`src/rtl/pov_column_scheduler_if.sv`:
```
// Read bus between the column scheduler and its two synchronous-read memories
// (message buffer and font ROM).
interface pov_column_scheduler_if #(
  parameter int ADDR_W = 5,
  parameter int CODE_W = 6,
  parameter int LED_W  = 8
);
  logic [ADDR_W-1:0] msg_addr;
  logic [CODE_W-1:0] msg_char;
  logic [CODE_W+2:0] font_addr;
  logic [LED_W-1:0]  font_data;

  modport master (output msg_addr, font_addr, input msg_char, font_data);
  modport slave  (input msg_addr, font_addr, output msg_char, font_data);
endinterface

```
`src/rtl/pov_column_scheduler.sv`:
```
// POV column scheduler: measures rotation period from the hall index, divides each
// revolution into NCOLS slots and fetches char code then font column per slot.
module pov_column_scheduler #(
  parameter int NCOLS    = 128,
  parameter int PERIOD_W = 24,
  parameter int ADDR_W   = 5,
  parameter int CODE_W   = 6,
  parameter int CHAR_W   = 5,
  parameter int LED_W    = 8
) (
  input  logic                  clk,
  input  logic                  reset,
  input  logic                  enable,
  input  logic                  index,
  input  logic [ADDR_W:0]       msg_len,
  pov_column_scheduler_if.master mem,
  output logic [LED_W-1:0]      leds,
  output logic                  rev_tick
);
  localparam int SLOT_W = $clog2(NCOLS);
  localparam int COL_W  = 3;
  localparam int CMP_W  = (SLOT_W > ADDR_W + 1) ? SLOT_W : ADDR_W + 1;
  localparam logic [ADDR_W:0] MAX_LEN = {1'b1, {ADDR_W{1'b0}}};

  typedef enum logic [2:0] {IDLE, WAIT_IDX, FETCH_CHAR, FETCH_FONT, SHOW} state_t;

  state_t              state;
  logic [2:0]          sync;
  logic                idx_pulse;
  logic [PERIOD_W-1:0] cnt, period_reg, timer;
  logic                period_valid;
  logic [SLOT_W-1:0]   slot, chr;
  logic [COL_W-1:0]    col;
  logic                load;

  logic [PERIOD_W-1:0] new_period, new_cp, load_cp;
  logic [SLOT_W-1:0]   nxt_slot, nxt_chr;
  logic [COL_W-1:0]    nxt_col;
  logic [ADDR_W:0]     len_eff;
  logic                idx_go, running, slot_end, last_slot, gap_now, nxt_blank;
  logic                start, stop;

  assign idx_pulse  = sync[1] & ~sync[2];
  assign new_period = cnt + PERIOD_W'(1);
  assign new_cp     = new_period >> SLOT_W;
  // A new revolution always uses the period measured by the pulse that starts it.
  assign load_cp    = idx_pulse ? new_cp : (period_reg >> SLOT_W);
  assign idx_go     = idx_pulse && period_valid && (new_cp >= PERIOD_W'(4));
  assign running    = state inside {FETCH_CHAR, FETCH_FONT, SHOW};
  assign slot_end   = (state == SHOW) && (timer == '0);
  assign last_slot  = (slot == SLOT_W'(NCOLS - 1));
  assign gap_now    = (col == COL_W'(CHAR_W));

  assign nxt_slot  = idx_pulse ? '0 : slot + SLOT_W'(1);
  assign nxt_col   = (idx_pulse || gap_now) ? '0 : col + COL_W'(1);
  assign nxt_chr   = idx_pulse ? '0 : (gap_now ? chr + SLOT_W'(1) : chr);
  assign len_eff   = (msg_len > MAX_LEN) ? MAX_LEN : msg_len;
  assign nxt_blank = (nxt_col == COL_W'(CHAR_W)) || (CMP_W'(nxt_chr) >= CMP_W'(len_eff));

  assign start = enable && ((idx_go && (state == WAIT_IDX || running)) ||
                            (slot_end && !idx_pulse && !last_slot));
  assign stop  = enable && running && ((idx_pulse && !idx_go) ||
                                       (slot_end && !idx_pulse && last_slot));

  // Font address follows msg_char directly so the font read lands in slot cycle 1.
  assign mem.font_addr = (state == FETCH_FONT) ? {mem.msg_char, col} : '0;

  always_ff @(posedge clk) begin
    if (reset) begin
      sync         <= '0;
      cnt          <= '0;
      period_reg   <= '0;
      period_valid <= 1'b0;
      state        <= IDLE;
      slot         <= '0;
      chr          <= '0;
      col          <= '0;
      timer        <= '0;
      load         <= 1'b0;
      mem.msg_addr <= '0;
      leds         <= '0;
      rev_tick     <= 1'b0;
    end else begin
      sync     <= {sync[1:0], index};
      rev_tick <= idx_pulse;

      if (idx_pulse) begin
        cnt          <= '0;
        period_reg   <= new_period;
        period_valid <= 1'b1;
      end else if (cnt == '1) begin
        period_valid <= 1'b0;
      end else begin
        cnt <= new_period;
      end

      load <= 1'b0;
      if (running) timer <= timer - PERIOD_W'(1);

      case (state)
        IDLE:       if (enable) state <= WAIT_IDX;
        FETCH_CHAR: state <= FETCH_FONT;
        FETCH_FONT: begin
          state <= SHOW;
          load  <= 1'b1;
        end
        SHOW:       if (load) leds <= mem.font_data;
        default:    ;
      endcase

      // Gap and out-of-message slots skip the fetch and go dark for the whole slot.
      if (start) begin
        slot  <= nxt_slot;
        chr   <= nxt_chr;
        col   <= nxt_col;
        timer <= load_cp - PERIOD_W'(1);
        load  <= 1'b0;
        if (nxt_blank) begin
          state <= SHOW;
          leds  <= '0;
        end else begin
          state        <= FETCH_CHAR;
          mem.msg_addr <= ADDR_W'(nxt_chr);
        end
      end

      if (stop) begin
        state <= WAIT_IDX;
        leds  <= '0;
      end

      if (!enable) begin
        state <= IDLE;
        leds  <= '0;
      end
    end
  end
endmodule

```
`src/flat_wrapper.sv`:
```
// flat-port wrapper written by rule: the top's interface ports become plain ports
module pov_column_scheduler_flat 
#(
  parameter int NCOLS    = 128,
  parameter int PERIOD_W = 24,
  parameter int ADDR_W   = 5,
  parameter int CODE_W   = 6,
  parameter int CHAR_W   = 5,
  parameter int LED_W    = 8
)
  (clk, reset, enable, index, msg_len, leds, rev_tick, mem_msg_addr, mem_font_addr, mem_msg_char, mem_font_data);
  pov_column_scheduler_if #(.ADDR_W(ADDR_W), .CODE_W(CODE_W), .LED_W(LED_W)) mem_i ();
  input  logic clk;
  input  logic reset;
  input  logic enable;
  input  logic index;
  input  logic [ADDR_W:0] msg_len;
  output logic [LED_W-1:0] leds;
  output logic rev_tick;
  output wire logic [$bits(mem_i.msg_addr)-1:0] mem_msg_addr;
  output wire logic [$bits(mem_i.font_addr)-1:0] mem_font_addr;
  input wire logic [$bits(mem_i.msg_char)-1:0] mem_msg_char;
  input wire logic [$bits(mem_i.font_data)-1:0] mem_font_data;
  assign mem_msg_addr = mem_i.msg_addr;
  assign mem_font_addr = mem_i.font_addr;
  assign mem_i.msg_char = mem_msg_char;
  assign mem_i.font_data = mem_font_data;
  pov_column_scheduler #(.NCOLS(NCOLS), .PERIOD_W(PERIOD_W), .ADDR_W(ADDR_W), .CODE_W(CODE_W), .CHAR_W(CHAR_W), .LED_W(LED_W)) u_core (.clk(clk), .reset(reset), .enable(enable), .index(index), .msg_len(msg_len), .mem(mem_i), .leds(leds), .rev_tick(rev_tick));
endmodule
```
`config.mk`:
```
export PLATFORM = ihp-sg13g2
export DESIGN_NAME = pov_column_scheduler_flat
export DESIGN_NICKNAME = d
export VERILOG_FILES = /design/src/rtl/pov_column_scheduler_if.sv /design/src/rtl/pov_column_scheduler.sv /design/src/flat_wrapper.sv
export SDC_FILE = /design/constraint.sdc
export NUM_CORES = 1
export LEC_CHECK = 0
export BUFFER_PORTS_ARGS = -buffer_cell sg13g2_buf_2
export CORE_AREA = 20 20 182 185
export DETAILED_ROUTE_END_ITERATION = 6
export DIE_AREA = 0 0 202 205
export HOLD_SLACK_MARGIN = 0.08
export MAX_ROUTING_LAYER = Metal4
export PLACE_DENSITY = 0.69
export SLEW_MARGIN = 20
export SYNTH_ARGS = -nofsm -noshare
export SYNTH_HDL_FRONTEND = slang
export SYNTH_SLANG_ARGS = --single-unit
```
`constraint.sdc`:
```
create_clock -name clk -period 2.4 [get_ports clk]
set_input_delay 0.24 -clock clk [delete_from_list [all_inputs] [get_ports clk]]
set_output_delay 0.24 -clock clk [all_outputs]
set_load 0.02 [all_outputs]
```
`ihp-sg13g2_excerpts/config.mk`:
```
# Some lines of ihp-sg13g2/config.mk
# A value set with ?= is a default, which the design's own settings replace.
export DONT_USE_CELLS += \
sg13g2_lgcp_1 \
sg13g2_sighold \
sg13g2_slgcp_1 \
sg13g2_dfrbp_2
export MIN_ROUTING_LAYER    ?= Metal2
export MAX_ROUTING_LAYER    ?= Metal5
```
`ihp-sg13g2_excerpts/tech.lef`:
```
# Some lines of ihp-sg13g2/lef/sg13g2_tech.lef
LAYER Metal1
  TYPE ROUTING ;
  DIRECTION HORIZONTAL ;
  PITCH 0.42 ;
  WIDTH 0.16 ;
END Metal1
LAYER Metal2
  TYPE ROUTING ;
  DIRECTION VERTICAL ;
  PITCH 0.48 ;
  WIDTH 0.20 ;
END Metal2
LAYER Metal3
  TYPE ROUTING ;
  DIRECTION HORIZONTAL ;
  PITCH 0.42 ;
  WIDTH 0.20 ;
END Metal3
LAYER Metal4
  TYPE ROUTING ;
  DIRECTION VERTICAL ;
  PITCH 0.48 ;
  WIDTH 0.20 ;
END Metal4
LAYER Metal5
  TYPE ROUTING ;
  DIRECTION HORIZONTAL ;
  PITCH 0.42 ;
  WIDTH 0.20 ;
END Metal5
# Some lines of ihp-sg13g2/lef/sg13g2_stdcell.lef
SITE CoreSite
  CLASS CORE ;
  SIZE 0.48 BY 3.78 ;
END CoreSite
```
`ihp-sg13g2_excerpts/setRC.tcl`:
```
# Some lines of ihp-sg13g2/setRC.tcl
# Resistance in kohm and capacitance in pF, per um of wire. Final timing uses extracted values instead.
set_layer_rc -layer Metal2 -resistance 2.53519E-03 -capacitance 1.69121E-04
set_layer_rc -layer Metal3 -resistance 1.54329E-03 -capacitance 1.82832E-04
set_layer_rc -layer Metal4 -resistance 6.31424E-04 -capacitance 1.66454E-04
set_layer_rc -layer Metal5 -resistance 6.84051E-04 -capacitance 8.57431E-05
set_wire_rc -signal -resistance 2.07259E-03 -capacitance 1.73072E-04
set_wire_rc -clock -resistance 2.48603E-03 -capacitance 1.44812E-04
```
`ihp-sg13g2_excerpts/cells.lib`:
```
/* Parts of the Liberty data used for synthesis and timing (excerpt, values as in the source). It
   holds, for a selection of cell families, the type with the most total area after synthesis of run
   1. Some cells of the worst setup path after synthesis of run 1 are included. Delay tables are
   given for some arcs of that path, cut to the rows and columns near its slews and loads. Of an
   arc's conditions, only those that set its delay on the path are kept. Everything else is left
   out. */
/* ihp-sg13g2/lib/sg13g2_stdcell_typ_1p20V_25C.lib */
library (sg13g2_stdcell_typ_1p20V_25C) {
  delay_model : table_lookup;
  capacitive_load_unit (1,pf);
  leakage_power_unit : "1pW";
  time_unit : "1ns";
  voltage_unit : "1V";
  nom_temperature : 25;
  nom_voltage : 1.2;
  operating_conditions (sg13g2_stdcell_typ_1p20V_25C) {
    process : 1;
    temperature : 25;
    voltage : 1.2;
  }
  lu_table_template (TIMING_DELAY_7x7ds1) {
    variable_1 : input_net_transition;
    variable_2 : total_output_net_capacitance;
  }
  cell (sg13g2_a21o_1) {
    area : 12.7008;
    pin (X) {
      direction : "output";
      function : "((A1*A2)+B1)";
      timing () {
        related_pin : "B1";
        timing_sense : positive_unate;
        timing_type : combinational;
        when : "(A1 * !A2)";
        cell_fall (TIMING_DELAY_7x7ds1) {
          index_1 ("0.0186, 0.0966, 0.174");
          index_2 ("0.001, 0.0234");
          values ( \
            "0.0901402, 0.154753", \
            "0.12255, 0.187535", \
            "0.146158, 0.212662" \
          );
        }
      }
    }
    pin (A1) {
      direction : "input";
      capacitance : 0.00271758;
      rise_capacitance : 0.00270998;
      fall_capacitance : 0.00272519;
    }
    pin (A2) {
      direction : "input";
      capacitance : 0.00280734;
      rise_capacitance : 0.00285139;
      fall_capacitance : 0.00276328;
    }
    pin (B1) {
      direction : "input";
      capacitance : 0.00263163;
      rise_capacitance : 0.00269596;
      fall_capacitance : 0.00256731;
    }
  }
  cell (sg13g2_a21oi_1) {
    area : 9.072;
    cell_leakage_power : 114.477;
    pin (Y) {
      direction : "output";
      function : "!((A1*A2)+B1)";
    }
    pin (A1) {
      direction : "input";
      capacitance : 0.00301392;
      rise_capacitance : 0.00298592;
      fall_capacitance : 0.00304192;
    }
    pin (A2) {
      direction : "input";
      capacitance : 0.00304949;
      rise_capacitance : 0.00309582;
      fall_capacitance : 0.00300316;
    }
    pin (B1) {
      direction : "input";
      capacitance : 0.00287829;
      rise_capacitance : 0.0029488;
      fall_capacitance : 0.00280779;
    }
  }
  cell (sg13g2_a221oi_1) {
    area : 14.5152;
    pin (Y) {
      direction : "output";
      function : "!((A1*A2)+(B1*B2)+C1)";
      timing () {
        related_pin : "B2";
        timing_sense : negative_unate;
        timing_type : combinational;
        when : "(A1 * !A2 * B1 * !C1)";
        cell_rise (TIMING_DELAY_7x7ds1) {
          index_1 ("0.0186, 0.0966");
          index_2 ("0.001, 0.0234");
          values ( \
            "0.107336, 0.3069", \
            "0.136267, 0.33759" \
          );
        }
      }
    }
    pin (A1) {
      direction : "input";
      capacitance : 0.00296655;
      rise_capacitance : 0.00294125;
      fall_capacitance : 0.00299185;
    }
    pin (A2) {
      direction : "input";
      capacitance : 0.00300247;
      rise_capacitance : 0.00305076;
      fall_capacitance : 0.00295419;
    }
    pin (B1) {
      direction : "input";
      capacitance : 0.00292453;
      rise_capacitance : 0.00291621;
      fall_capacitance : 0.00293285;
    }
    pin (B2) {
      direction : "input";
      capacitance : 0.00302059;
      rise_capacitance : 0.00308525;
      fall_capacitance : 0.00295594;
    }
    pin (C1) {
      direction : "input";
      capacitance : 0.0028559;
      rise_capacitance : 0.00293337;
      fall_capacitance : 0.00277843;
    }
  }
  cell (sg13g2_buf_8) {
    area : 23.5872;
    pin (X) {
      direction : "output";
      function : "A";
      timing () {
        related_pin : "A";
        timing_sense : positive_unate;
        timing_type : combinational;
        cell_rise (TIMING_DELAY_7x7ds1) {
          index_1 ("0.0186, 0.0966");
          index_2 ("0.001, 0.1872, 0.312");
          values ( \
            "0.0558704, 0.128711, 0.172578", \
            "0.0936785, 0.167695, 0.211413" \
          );
        }
      }
    }
    pin (A) {
      direction : "input";
      capacitance : 0.00856578;
      rise_capacitance : 0.00870885;
      fall_capacitance : 0.00842272;
    }
  }
  cell (sg13g2_dfrbpq_1) {
    area : 48.9888;
    cell_leakage_power : 510.516;
    pin (Q) {
      direction : "output";
      function : "IQ";
      timing () {
        related_pin : "CLK";
        timing_sense : non_unate;
        timing_type : rising_edge;
        cell_rise (TIMING_DELAY_7x7ds1) {
          index_1 ("0.0186, 0.0966, 0.174");
          index_2 ("0.001, 0.0234, 0.039");
          values ( \
            "0.156312, 0.221556, 0.264872", \
            "0.193883, 0.259702, 0.303134", \
            "0.219552, 0.28525, 0.328671" \
          );
        }
      }
    }
    pin (CLK) {
      direction : "input";
      capacitance : 0.00276968;
      rise_capacitance : 0.00296935;
      fall_capacitance : 0.00253673;
    }
    pin (D) {
      direction : "input";
      capacitance : 0.00141962;
      rise_capacitance : 0.00140953;
      fall_capacitance : 0.00142972;
    }
    pin (RESET_B) {
      direction : "input";
      capacitance : 0.00508666;
      rise_capacitance : 0.00509659;
      fall_capacitance : 0.00507838;
    }
    ff (IQ,IQN) {
      clear : "RESET_B'";
      clocked_on : "CLK";
      next_state : "D";
    }
  }
  cell (sg13g2_mux2_2) {
    area : 19.9584;
    pin (X) {
      direction : "output";
      function : "(!S*A0)+(S*A1)";
      timing () {
        related_pin : "S";
        timing_sense : negative_unate;
        timing_type : combinational;
        when : "(A0 * !A1)";
        cell_fall (TIMING_DELAY_7x7ds1) {
          index_1 ("0.174, 0.3294");
          index_2 ("0.001, 0.0468");
          values ( \
            "0.214624, 0.293276", \
            "0.245266, 0.323874" \
          );
        }
      }
    }
    pin (A0) {
      direction : "input";
      capacitance : 0.00277208;
      rise_capacitance : 0.00281155;
      fall_capacitance : 0.0027326;
    }
    pin (A1) {
      direction : "input";
      capacitance : 0.00287527;
      rise_capacitance : 0.00291488;
      fall_capacitance : 0.00283566;
    }
    pin (S) {
      direction : "input";
      capacitance : 0.00504218;
      rise_capacitance : 0.0050886;
      fall_capacitance : 0.00499575;
    }
  }
  cell (sg13g2_nand4_1) {
    area : 10.8864;
    pin (Y) {
      direction : "output";
      function : "!(A*B*C*D)";
      timing () {
        related_pin : "D";
        timing_sense : negative_unate;
        timing_type : combinational;
        cell_fall (TIMING_DELAY_7x7ds1) {
          index_1 ("0.0186, 0.0966");
          index_2 ("0.001, 0.0234");
          values ( \
            "0.0829563, 0.26089", \
            "0.108794, 0.289985" \
          );
        }
      }
    }
    pin (A) {
      direction : "input";
      capacitance : 0.00287103;
      rise_capacitance : 0.00290247;
      fall_capacitance : 0.00283958;
    }
    pin (B) {
      direction : "input";
      capacitance : 0.00301034;
      rise_capacitance : 0.00310698;
      fall_capacitance : 0.00291369;
    }
    pin (C) {
      direction : "input";
      capacitance : 0.00302907;
      rise_capacitance : 0.00313842;
      fall_capacitance : 0.00291972;
    }
    pin (D) {
      direction : "input";
      capacitance : 0.00299934;
      rise_capacitance : 0.00312127;
      fall_capacitance : 0.00287742;
    }
  }
  cell (sg13g2_nor2_1) {
    area : 7.2576;
    cell_leakage_power : 82.9235;
    pin (Y) {
      direction : "output";
      function : "!(A+B)";
    }
    pin (A) {
      direction : "input";
      capacitance : 0.00304068;
      rise_capacitance : 0.00301218;
      fall_capacitance : 0.00306918;
    }
    pin (B) {
      direction : "input";
      capacitance : 0.00291906;
      rise_capacitance : 0.00299277;
      fall_capacitance : 0.00284534;
    }
  }
  cell (sg13g2_nor4_1) {
    area : 10.8864;
    pin (Y) {
      direction : "output";
      function : "!(A+B+C+D)";
      timing () {
        related_pin : "C";
        timing_sense : negative_unate;
        timing_type : combinational;
        cell_rise (TIMING_DELAY_7x7ds1) {
          index_1 ("0.0186, 0.0966");
          index_2 ("0.001, 0.0234, 0.039");
          values ( \
            "0.0976314, 0.364548, 0.54786", \
            "0.121566, 0.390387, 0.574334" \
          );
        }
      }
    }
    pin (A) {
      direction : "input";
      capacitance : 0.00298675;
      rise_capacitance : 0.0029524;
      fall_capacitance : 0.00302109;
    }
    pin (B) {
      direction : "input";
      capacitance : 0.003003;
      rise_capacitance : 0.00299387;
      fall_capacitance : 0.00301212;
    }
    pin (C) {
      direction : "input";
      capacitance : 0.00297233;
      rise_capacitance : 0.00298617;
      fall_capacitance : 0.00295848;
    }
    pin (D) {
      direction : "input";
      capacitance : 0.00283259;
      rise_capacitance : 0.00292446;
      fall_capacitance : 0.00274073;
    }
  }
}
```
The excerpt's cells in the synthesized netlist of run 1:

Instances and area
* dfrbpq_1: count 104, area of all instances 5094.8 um2
* a21oi_1: count 72, area of all instances 653.2 um2
* nor2_1: count 72, area of all instances 522.5 um2
* nand4_1: count 22, area of all instances 239.5 um2
* buf_8: count 7, area of all instances 165.1 um2
* a221oi_1: count 10, area of all instances 145.2 um2
* nor4_1: count 12, area of all instances 130.6 um2
* a21o_1: count 8, area of all instances 101.6 um2
* mux2_2: count 4, area of all instances 79.8 um2
* types not in the excerpt (28): count 460, area of all instances 4459.5 um2
* all cells: count 771, area of all instances 11591.9 um2

Cell delays on the worst setup path before layout of run 1:

No wires, ideal clock.

* kind: reg-to-reg
* clock arrival at the launching flip-flop: 0.0000 ns

Arcs
* dfrbpq_1: arc CLK to Q, transitions rise to rise, slew at the input 0.0000 ns, output load 0.0087 pF, arc delay 0.1698 ns
* buf_8: arc A to X, transitions rise to rise, slew at the input 0.0467 ns, output load 0.0203 pF, arc delay 0.0771 ns
* nand4_1: arc D to Y, transitions rise to fall, slew at the input 0.0250 ns, output load 0.0022 pF, arc delay 0.0949 ns
* buf_1: arc A to X, transitions fall to fall, slew at the input 0.0724 ns, output load 0.0198 pF, arc delay 0.1226 ns
* nor4_1: arc C to Y, transitions fall to rise, slew at the input 0.0700 ns, output load 0.0133 pF, arc delay 0.2606 ns
* mux2_2: arc S to X, transitions rise to fall, slew at the input 0.2811 ns, output load 0.0030 pF, arc delay 0.2391 ns
* a221oi_1: arc B2 to Y, transitions fall to rise, slew at the input 0.0371 ns, output load 0.0093 pF, arc delay 0.1883 ns
* nand4_1: arc B to Y, transitions rise to fall, slew at the input 0.1848 ns, output load 0.0173 pF, arc delay 0.2611 ns
* nor4_2: arc B to Y, transitions fall to rise, slew at the input 0.2433 ns, output load 0.0116 pF, arc delay 0.2253 ns
* nor2_2: arc B to Y, transitions rise to fall, slew at the input 0.1725 ns, output load 0.0185 pF, arc delay 0.0983 ns
* a21o_1: arc B1 to X, transitions fall to fall, slew at the input 0.0672 ns, output load 0.0030 pF, arc delay 0.1162 ns
* a21oi_1: arc A1 to Y, transitions fall to rise, slew at the input 0.0283 ns, output load 0.0014 pF, arc delay 0.0525 ns

* arrival: 1.9058 ns
* data required time: 2.2737 ns
* path slack: 0.3679 ns

==> impl_results.md, run 1 <==
- Initial DRC Count: 239
- Multi-input logic area: approximately 5700 um2
- PwrDens: 298 nW/um2
- DRC Markers: 0
- Final Hold Fails: 0
- Buffers on Ports: 46
- Die footprint: 41400 um2
- Htree depth: 4
- Worst path arrival time: between 2 and 2.5 ns
- Share of cells above drive strength 1: 0.0939
- FF+latch area: a little over 5000 um2
- Final Core Density: 0.523
- Gr usage total: 0.0961
- Slew @ Worst Pin: ~0.42 ns
- Most common flop cell mapped by yosys: dfrbpq_1
- Status: finished, violations left
- #FFs+latches synth: 104
- Clock-pin slew on the worst setup and hold paths: 0.03 ns
- Post-Syn Area: 11600 um2
- Worst setup EP type: flop
- Yosys warnings: 1
- Die Y: 205 um
- Max-fanout violation count: 1
- Failing checks: fanout limit
- FILL cells: 1483
- Worst Path Max Fanout: 7
- Final-report setup violation count: 0
- Num CTS Buffers: 17
- Vias in the first global route: about 5600
- GPL Wtd Cong: ~0.61
- Area growth syn-to-layout: 16.0%
- N_taps: 0
- Peak VDD IR: 4380 uV
- Highest clock rate: 0.458 GHz
- I/O pins: between 40 and 50
- Drt wl/cell: 22.3 um
- Grt ovf: 0
- Root Buffer: buf_8
- Remaining antenna violation count: 0
- Number of clock sinks: 104
- RSZ-0062 raised after global routing: no
- Max Root-Sink Buffers: 2
- Setup CP Type: flop to flop
- Final HPWL DP: 16600 um
- Setup TNS: 0 ns
- Chip Width: approximately 200 um
- Period utilisation layout: 0.909
- Max-slew violation count: 0
- Ranking of synthesized cells by area: dfrbpq_1 44%, a21oi_1 5.6%, nor2_1 4.5%
- TritonRoute pass-1 iters: 5
- Total wire length: 21100 um
- Avg Inst Size Synth: 15.0 um2
- Critical Path RT: 2.57 ns
- Pleak: 825 nW
- Initial antenna violation count: 0
- Unique masters post-synth: 37
- Max-Cap Viols: 0
- ANT cells: 0
- Via count: 5563
- CTS tree: built
- Post-synth top area cell: dfrbpq_1
- First-pass GRT wire length: about 34000 um
- Tmin final: 2.18 ns
- Worst skew pair latency: around 0.3 ns
- # rows: 42
- Synth top area share: 0.440
- Post-synthesis cell count: just under 800
- Worst Skew: 0.00674 ns
- Startpoint Class: flop
- Largest net degree at the start of global routing: 17
- Core area: around 26000 um2
- Max transition margin: 0.831
- Sequential share of the synthesized area: 0.440
- Hold Path Class: input pin to flop
- Starting Density: 0.451
- Final #Nets: 966
- Avg Vias per Cell: 5.87
## per-stage QoR
| stage | worst slack [ns] | area (um2) | std cells | power (mW) | hold WS, ns |
|---|---|---|---|---|---|
| 2_1_floorplan | 0.368 | 12300 | 874 | 2.47 | 0.246 |
| 3_5_place_dp | 0.157 | 12600 | 917 | 2.50 | 0.269 |
| 5_1_grt | 0.0207 | 13400 | 948 | 4.11 | 0.101 |
| 6_report | 0.217 | 13400 | 948 | 4.00 | 0.124 |
| 4_1_cts | 0.143 | 13400 | 943 | 4.04 | 0.101 |
| 3_3_place_gp | 0.243 | 12600 | 917 | 2.50 | 0.270 |
## power breakdown
group          switching [mW]  internal [mW]
sequential            0.00525           2.36
combinational          0.0810         0.0419
clock                   0.513           1.01
total                   0.599           3.41
## routing by layer
metal | part of all wire | wire length (um) | vias to the layer above | global-route usage
Metal1 | - | - | 2966 | -
Metal2 | 0.53 | 11100 | 2495 | 0.174
Metal3 | 0.44 | 9350 | 102 | 0.109
Metal4 | 0.031 | 657 | 0 | 0.000538
Metal5 | 0 | 0 | - | -
## cells in the mapped netlist, drive strengths merged, types with 19 or more instances
cell    instances
nor2           73
xnor2          20
xor2           21
and2           36
nand3          19
a21oi          72
nor2b          36
nand4          22
nor3           46
nand2          63
dfrbpq        104
buf            71
o21ai          56
## final timing paths
| kind | from | depth (start not counted) | to | slack (ns) |
|---|---|---|---|---|
| worst max-delay path | u_core.cnt[7]$_SDFFE_PP0N_ | 12 | u_core.timer[18]$_SDFFE_PP0P_ | 0.22 |
| worst min register to register | u_core.sync[0]$_SDFF_PP0_ | 1 | u_core.sync[1]$_SDFF_PP0_ | 0.28 |
| worst min-delay path | mem_font_data[4] | 3 | u_core.leds[4]$_SDFF_PP0_ | 0.12 |
| worst max register to register | u_core.cnt[7]$_SDFFE_PP0N_ | 12 | u_core.timer[18]$_SDFFE_PP0P_ | 0.22 |
## final cells by class
class | instances | share of cell area
clock inverters | 8 | 0.00324
tie cells | 104 | 0.0561
repair buffers | 120 | 0.0727
flip-flops and latches | 104 | 0.379
clock buffers | 17 | 0.0557
inverters | 17 | 0.00688
multi-input cells | 578 | 0.426
## kinds of logic (layout without fill, tap and decap cells)
kind of cell | Yosys count | count (layout) | synth area share
and+or+nand+nor | 371 | 371 | 0.293
AOI/OAI and AO/OA | 153 | 153 | 0.128
DFF | 104 | 104 | 0.440
buffers and inverters | 88 | 162 | 0.0665
xor gates and xnor gates | 41 | 41 | 0.0513
muxes | 13 | 13 | 0.0210
other | 1 | 104 | 0.000626
## worst max-delay path, stage by stage (launching register included)
cell and delay, ns:
dfrbpq_1 0.24, nand4_1 0.19, buf_1 0.16, nor4_2 0.20
buf_2 0.15, buf_1 0.15, a21oi_1 0.11, nor4_2 0.20
nand2b_1 0.12, nor4_2 0.22, nor2_2 0.13, a21o_1 0.13
a21oi_1 0.06
## layout by cell type, fill, tap and decap left out, types with 6 or more instances in the layout
cell        n
a221oi_1   10
buf_2      54
buf_1      65
nand4_1    22
mux2_1      9
dfrbpq_1  104
xor2_1     21
nor3_1     46
a21o_1      8
or2_1       8
o21ai_1    56
or3_1       6
inv_1      25
nand3b_1    9
nor4_1     11
nand2_1    63
and3_1     12
nand3_1    19
nor2b_1    36
and2_1     36
a21oi_1    72
nor2_1     72
nand2b_1   11
a22oi_1     7
xnor2_1    20
buf_16     16
tiehi     104
## what timing repair did
item                                    CTS  global route
hold buffers                              1             0
endpoints found under the setup margin    0             7
setup buffers                             0             5
gates resized for setup                   0             2
hold endpoints to repair                  1             0
No activity file was read; power rests on OpenSTA's default activity.
==> inputs of run 2 (changes only) <==
Settings changed: GPL_TIMING_DRIVEN set to 0.
==> impl_results.md, run 2 (synthesized netlist as in run 1, its figures left out) <==
- Max-slew violation count: 0 (unchanged)
- Number of clock sinks: 104 (unchanged)
- Grt ovf: 0 (unchanged)
- ANT cells: 0 (unchanged)
- Peak VDD IR: 2160 uV (-51%)
- Highest clock rate: 0.441 GHz (-3.7%)
- FILL cells: 1465 (-1.2%)
- Clock-pin slew on the worst setup and hold paths: 0.03 ns (about the same)
- I/O pins: 47 (unchanged)
- Total wire length: 24100 um (+14%)
- Metal4 WL: 701 um (+6.7%)
- Pwr Total: 4.03 mW (+0.66%)
- Final Hold Fails: 0 (unchanged)
- Die Y: 205 um (unchanged)
- Area growth syn-to-layout: 20.8%
- Worst skew pair latency: 0.30 ns (about the same)
- GPL Wtd Cong: 0.602 (-1.0%)
- Share of cells above drive strength 1: 0.119 (+0.0256)
- Setup slack, reg-to-reg: 0.13 ns (-0.08 ns)
- Initial DRC Count: 322 (+35%)
- Buffers on Ports: 45 (-2.2%)
- Max-Cap Viols: 0 (unchanged)
- Max transition margin: 0.838 (+0.00689)
- Final-report setup violation count: 0 (unchanged)
- Final HPWL DP: 18800 um (+13%)
- Htree depth: 4 (unchanged)
- Remaining antenna violation count: 0 (unchanged)
- Largest net degree at the start of global routing: 17 (unchanged)
- Detail Route Metal3 WL: 10900 um (+17%)
- Status: finished, violations left
- Max stage delay on crit path: 0.24 ns (about the same)
- Avg Vias per Cell: 5.87 (about the same)
- Num CTS Buffers: 17 (unchanged)
- N_taps: 0 (unchanged)
- Startpoint Class: flop
- Failing checks: fanout limit
- Gr usage total: 0.109 (+0.0130)
- Max-fanout violation count: 1 (unchanged)
- CTS tree: built
- Metal2 WL: 12500 um (+13%)
- Tmin final: 2.27 ns (+0.0835 ns)
- # rows: 42 (unchanged)
- Worst Skew: 0.00277 ns (-0.00397 ns)
- Pleak: 796 nW (-3.5%)
- PwrDens: 288 nW/um2 (-3.4%)
- Post-DP Area: 13000 um2 (+3.6%)
- Hold Path Class: input pin to flop
- Max Root-Sink Buffers: 2 (unchanged)
- Chip Width: 202 um (unchanged)
- Slew @ Worst Pin: 0.407 ns (-0.0173 ns)
- Root Buffer: buf_8
- First-pass GRT wire length: 37500 um (+11%)
- Initial antenna violation count: 0 (unchanged)
- Final setup margin: 0.134 ns (-0.0835 ns)
- Die footprint: 41400 um2 (unchanged)
- Post-Layout Inst Area: 14000 um2 (+4.2%)
- Period utilisation layout: 0.944 (+0.0348)
- Cell Chain, Critical Path: nor2b_2 > buf_8 > buf_1 > buf_4 > buf_2 > buf_8 > buf_2 > o21ai_1 > o21ai_1 > o21ai_1 > a21oi_1 > o21ai_1 > buf_1 > buf_2 > mux2_1 > nor2b_1
- Drt wl/cell: 24.2 um (+8.7%)
- Final Core Density: 0.545 (+0.0218)
- Final #Nets: 1014 (+5.0%)
- Worst path arrival time: 2.44 ns (+0.08 ns)
- TritonRoute pass-1 iters: 5 (unchanged)
- Dpl ws: -0.297 ns (-0.454 ns)
- Crit path top cell by count: o21ai_1
- Placed cells: 958 (+4.5%)
- Post-Layout Cell Count: 996 (+5.1%)
- Worst Path Max Fanout: 8 (+1)
- Core area: 25700 um2 (unchanged)
- Vias in the first global route: 5887 (+4.9%)
- Crit-path slowest cell: dfrbpq_1
- Via count: 5848 (+5.1%)
- Commonest cells after routing, fill and taps aside: 104 x dfrbpq_1, 104 x tiehi, 85 x buf_1, 72 x nor2_1, 72 x a21oi_1
- Worst setup EP type: flop
- Setup CP Type: flop to flop
- DRC Markers: 0 (unchanged)
- Starting Density: 0.451 (unchanged)
- Critical Path RT: 2.57 ns (about the same)
run 2: changes by cell type in the layout (fill, tap and decap cells not counted):
cell,delta
buf_8,+7
nor4_1,-1
buf_2,+13
buf_1,+20
buf_4,+8
nor2b_2,+1
nor2b_1,-1
nor4_2,+1
run 2: metrics by stage:
stage | TNS (ns) | hold slack, ns
floorplan | 0 | 0.246
global placement | -0.687 | 0.248
detailed placement | -4.73 | 0.250
CTS | 0 | 0.0946
global route | -0.0903 | 0.0976
finish | 0 | 0.124
run 2: repair_timing:
item	CTS	global route
setup endpoints to repair	47	46
pin swaps	2	6
resized for setup	5	13
setup buffers	5	8
hold endpoints to repair	1	0
hold buffers	1	0
run 2: power breakdown:
| group | switching, mW | internal (mW) | total (mW) |
|---|---|---|---|
| clock network | 0.520 | 1.01 | 1.53 |
| registers | 0.00510 | 2.36 | 2.36 |
| logic | 0.0918 | 0.0503 | 0.142 |
run 2: critical path, delay by kind of cell (launching register included):
kind | cells | cell delay [ns]
buf+inv | 8 | 1.07
compound gates | 5 | 0.39
simple gates | 2 | 0.26
flops | 1 | 0.24
mux | 1 | 0.15
run 2: layer usage:
metal,GRT usage,part of all wire,vias up
Metal4,0.000968,0.029,0
Metal2,0.192,0.52,2648
Metal3,0.128,0.45,128
Metal1,-,-,3072
Metal5,-,0,-
run 2: path summary, 6_finish.rpt:
| check | from | end | depth (start not counted) |
|---|---|---|---|
| min reg2reg | u_core.sync[0]$_SDFF_PP0_ | u_core.sync[1]$_SDFF_PP0_ | 1 |
| max reg2reg | u_core.sync[1]$_SDFF_PP0_ | u_core.mem.msg_addr[3]$_SDFFE_PP0P_ | 16 |
| min | mem_font_data[0] | u_core.leds[0]$_SDFF_PP0_ | 3 |
| max | u_core.sync[1]$_SDFF_PP0_ | u_core.mem.msg_addr[3]$_SDFFE_PP0P_ | 16 |
run 2: cell type report:
type	instances	area (um2)	share of cell area
Buffer	70	671	0.0479
Tie cell	104	755	0.0539
Clock inverter	8	43.5	0.00311
Clock buffer	17	749	0.0535
Sequential cell	104	5090	0.364
Timing Repair Buffer	98	851	0.0608
Inverter	17	92.5	0.00661
Multi-Input combinational cell	578	5740	0.410
==> inputs of run 3 (changes only) <==
Settings changed: PLACE_DENSITY 0.69 to 0.62.
==> impl_results.md, run 3 (synthesized netlist as in run 1, its figures left out) <==
- Status: finished, violations left
- Failing checks: fanout limit
- Initial DRC Count: 268 (-17%)
- Critical Path RT: 2.57 ns (about the same)
- Core area: 25700 um2 (unchanged)
- FILL cells: 1526 (+4.2%)
- I/O pins: 47 (unchanged)
- CTS tree: built
- Final HPWL DP: 19300 um (+2.8%)
- PwrDens: 286 nW/um2 (-0.50%)
- Metal4 WL: 243 um (-65%)
- ANT cells: 0 (unchanged)
- Drt wl/cell: 24.4 um (+0.91%)
- RSZ-0062 raised after global routing: yes
- TritonRoute pass-1 iters: 4 (-1)
- Tmin final: 2.24 ns (-0.0212 ns)
- Die footprint: 41400 um2 (unchanged)
- Metal2 WL: 12900 um (+2.8%)
- Area growth syn-to-layout: 21.5%
- Commonest cells after routing, fill and taps aside: 104 x dfrbpq_1, 104 x tiehi, 90 x buf_1, 72 x nor2_1, 72 x a21oi_1
- Setup CP Type: flop to flop
- Peak VDD IR: 5130 uV (+140%)
- Worst path arrival time: 2.42 ns (-0.02 ns)
- Avg Vias per Cell: 5.72 (-2.5%)
- Htree depth: 4 (unchanged)
- Max-Cap Viols: 0 (unchanged)
- Final Hold Fails: 0 (unchanged)
- Max-slew violation count: 0 (unchanged)
- Placed cells: 958 (unchanged)
- Final-report setup violation count: 0 (unchanged)
- Grt ovf: 0 (unchanged)
- Worst skew pair latency: 0.31 ns (about the same)
- Highest clock rate: 0.445 GHz (+0.94%)
- Share of cells above drive strength 1: 0.123 (+0.00315)
- Pleak: 776 nW (-2.5%)
- Clock-pin slew on the worst setup and hold paths: 0.03 ns (about the same)
- Initial antenna violation count: 0 (unchanged)
- Total wire length: 24500 um (+1.6%)
- Max transition margin: 0.860 (+0.0223)
- Gr usage total: 0.113 (+0.00390)
- Max Root-Sink Buffers: 2 (unchanged)
- Worst Skew: 0.0107 ns (+0.00795 ns)
- Pwr Total: 4.04 mW (+0.12%)
- Post-Layout Cell Count: 1003 (+0.70%)
- Hold WS: 0.121 ns (-0.00293 ns)
- Die Y: 205 um (unchanged)
- N_taps: 0 (unchanged)
- Post-Layout Inst Area: 14100 um2 (+0.62%)
- Slew @ Worst Pin: 0.351 ns (-0.0560 ns)
- Worst setup EP type: flop
- # rows: 42 (unchanged)
- DRC Markers: 0 (unchanged)
- Via count: 5742 (-1.8%)
- Startpoint Class: flop
- Vias in the first global route: 5996 (+1.9%)
- Chip Width: 202 um (unchanged)
- Num CTS Buffers: 17 (unchanged)
- Largest net degree at the start of global routing: 17 (unchanged)
- Remaining antenna violation count: 0 (unchanged)
- Period utilisation layout: 0.935 (-0.00883)
- Worst Path Max Fanout: 8 (unchanged)
- Starting Density: 0.451 (unchanged)
- Detail Route Metal3 WL: 11400 um (+4.5%)
- GPL Wtd Cong: 0.647 (+7.6%)
- Buffers on Ports: 45 (unchanged)
- First-pass GRT wire length: 38800 um (+3.5%)
- Final #Nets: 1021 (+0.69%)
- Number of clock sinks: 104 (unchanged)
- Root Buffer: buf_8
- Max-fanout violation count: 1 (unchanged)
- Hold Path Class: input pin to flop
- Post-DP Area: 13000 um2 (unchanged)
[run 3: cell types whose count changed in the layout (fill, tap and decap cells not counted), sizes merged]
cell and change:
buf +6, dlygate4sd3 +1
[run 3: cell type report]
| class | count | area [um2] | share of cell area |
|---|---|---|---|
| tie | 104 | 755 | 0.0536 |
| multi-input combinational | 578 | 5760 | 0.409 |
| sequential | 104 | 5090 | 0.362 |
| inverter | 17 | 92.5 | 0.00657 |
| timing repair buffer | 106 | 925 | 0.0657 |
| buffer | 69 | 664 | 0.0471 |
| clock buffer | 17 | 749 | 0.0532 |
| clock inverter | 8 | 43.5 | 0.00309 |
[run 3: power breakdown]
part	total, mW	switching [mW]	internal, mW
Combinational	0.143	0.0914	0.0513
Clock	1.53	0.523	1.01
Sequential	2.36	0.00481	2.36
[run 3: worst paths after layout]
kind                                                  from                             to  slack [ns]  cells past startpoint
worst max-delay path            u_core.cnt[9]$_SDFFE_PP0N_  u_core.timer[15]$_SDFFE_PP0P_        0.16                     15
worst min-delay path                      mem_font_data[0]      u_core.leds[0]$_SDFF_PP0_        0.12                      3
worst max register to register  u_core.cnt[9]$_SDFFE_PP0N_  u_core.timer[15]$_SDFFE_PP0P_        0.16                     15
worst min register to register   u_core.sync[0]$_SDFF_PP0_      u_core.sync[1]$_SDFF_PP0_        0.26                      1
[run 3: repair_timing]
action | CTS | global route
hold buffers | 2 | 0
gates cloned | 0 | 0
setup endpoints to repair | 38 | 31
setup buffers | 7 | 13
gates resized for setup | 8 | 14
pin swaps | 3 | 8
hold endpoints to repair | 2 | 0
[run 3: worst max-delay path, stage by stage, from the launching register on]
cell and delay, ns:
dfrbpq_1 0.19, buf_8 0.08, buf_2 0.13, nand4_1 0.18, nor4_2 0.22, buf_1 0.12, buf_1 0.09, mux2_2 0.19
a221oi_1 0.14, nand4_1 0.14, buf_2 0.12, buf_1 0.12, nor2_1 0.13, xor2_1 0.13, nand2_1 0.07, a21oi_1 0.08
[run 3: per-stage QoR]
stage,utilization,TNS (ns),setup WS (ns)
CTS,0.544,-0.00311,-0.00311
global placement,0.496,-0.810,-0.144
detailed placement,0.507,-6.06,-0.369
global route,0.549,-0.0626,-0.0415
floorplan,-,0,0.368
finish,0.549,0,0.155
[run 3: layer usage]
| metal | global-route usage | vias up | part of all wire |
|---|---|---|---|
| Metal1 | - | 3092 | - |
| Metal2 | 0.196 | 2594 | 0.53 |
| Metal3 | 0.136 | 56 | 0.46 |
| Metal4 | 0 | 0 | 0.0099 |
| Metal5 | - | - | 0 |
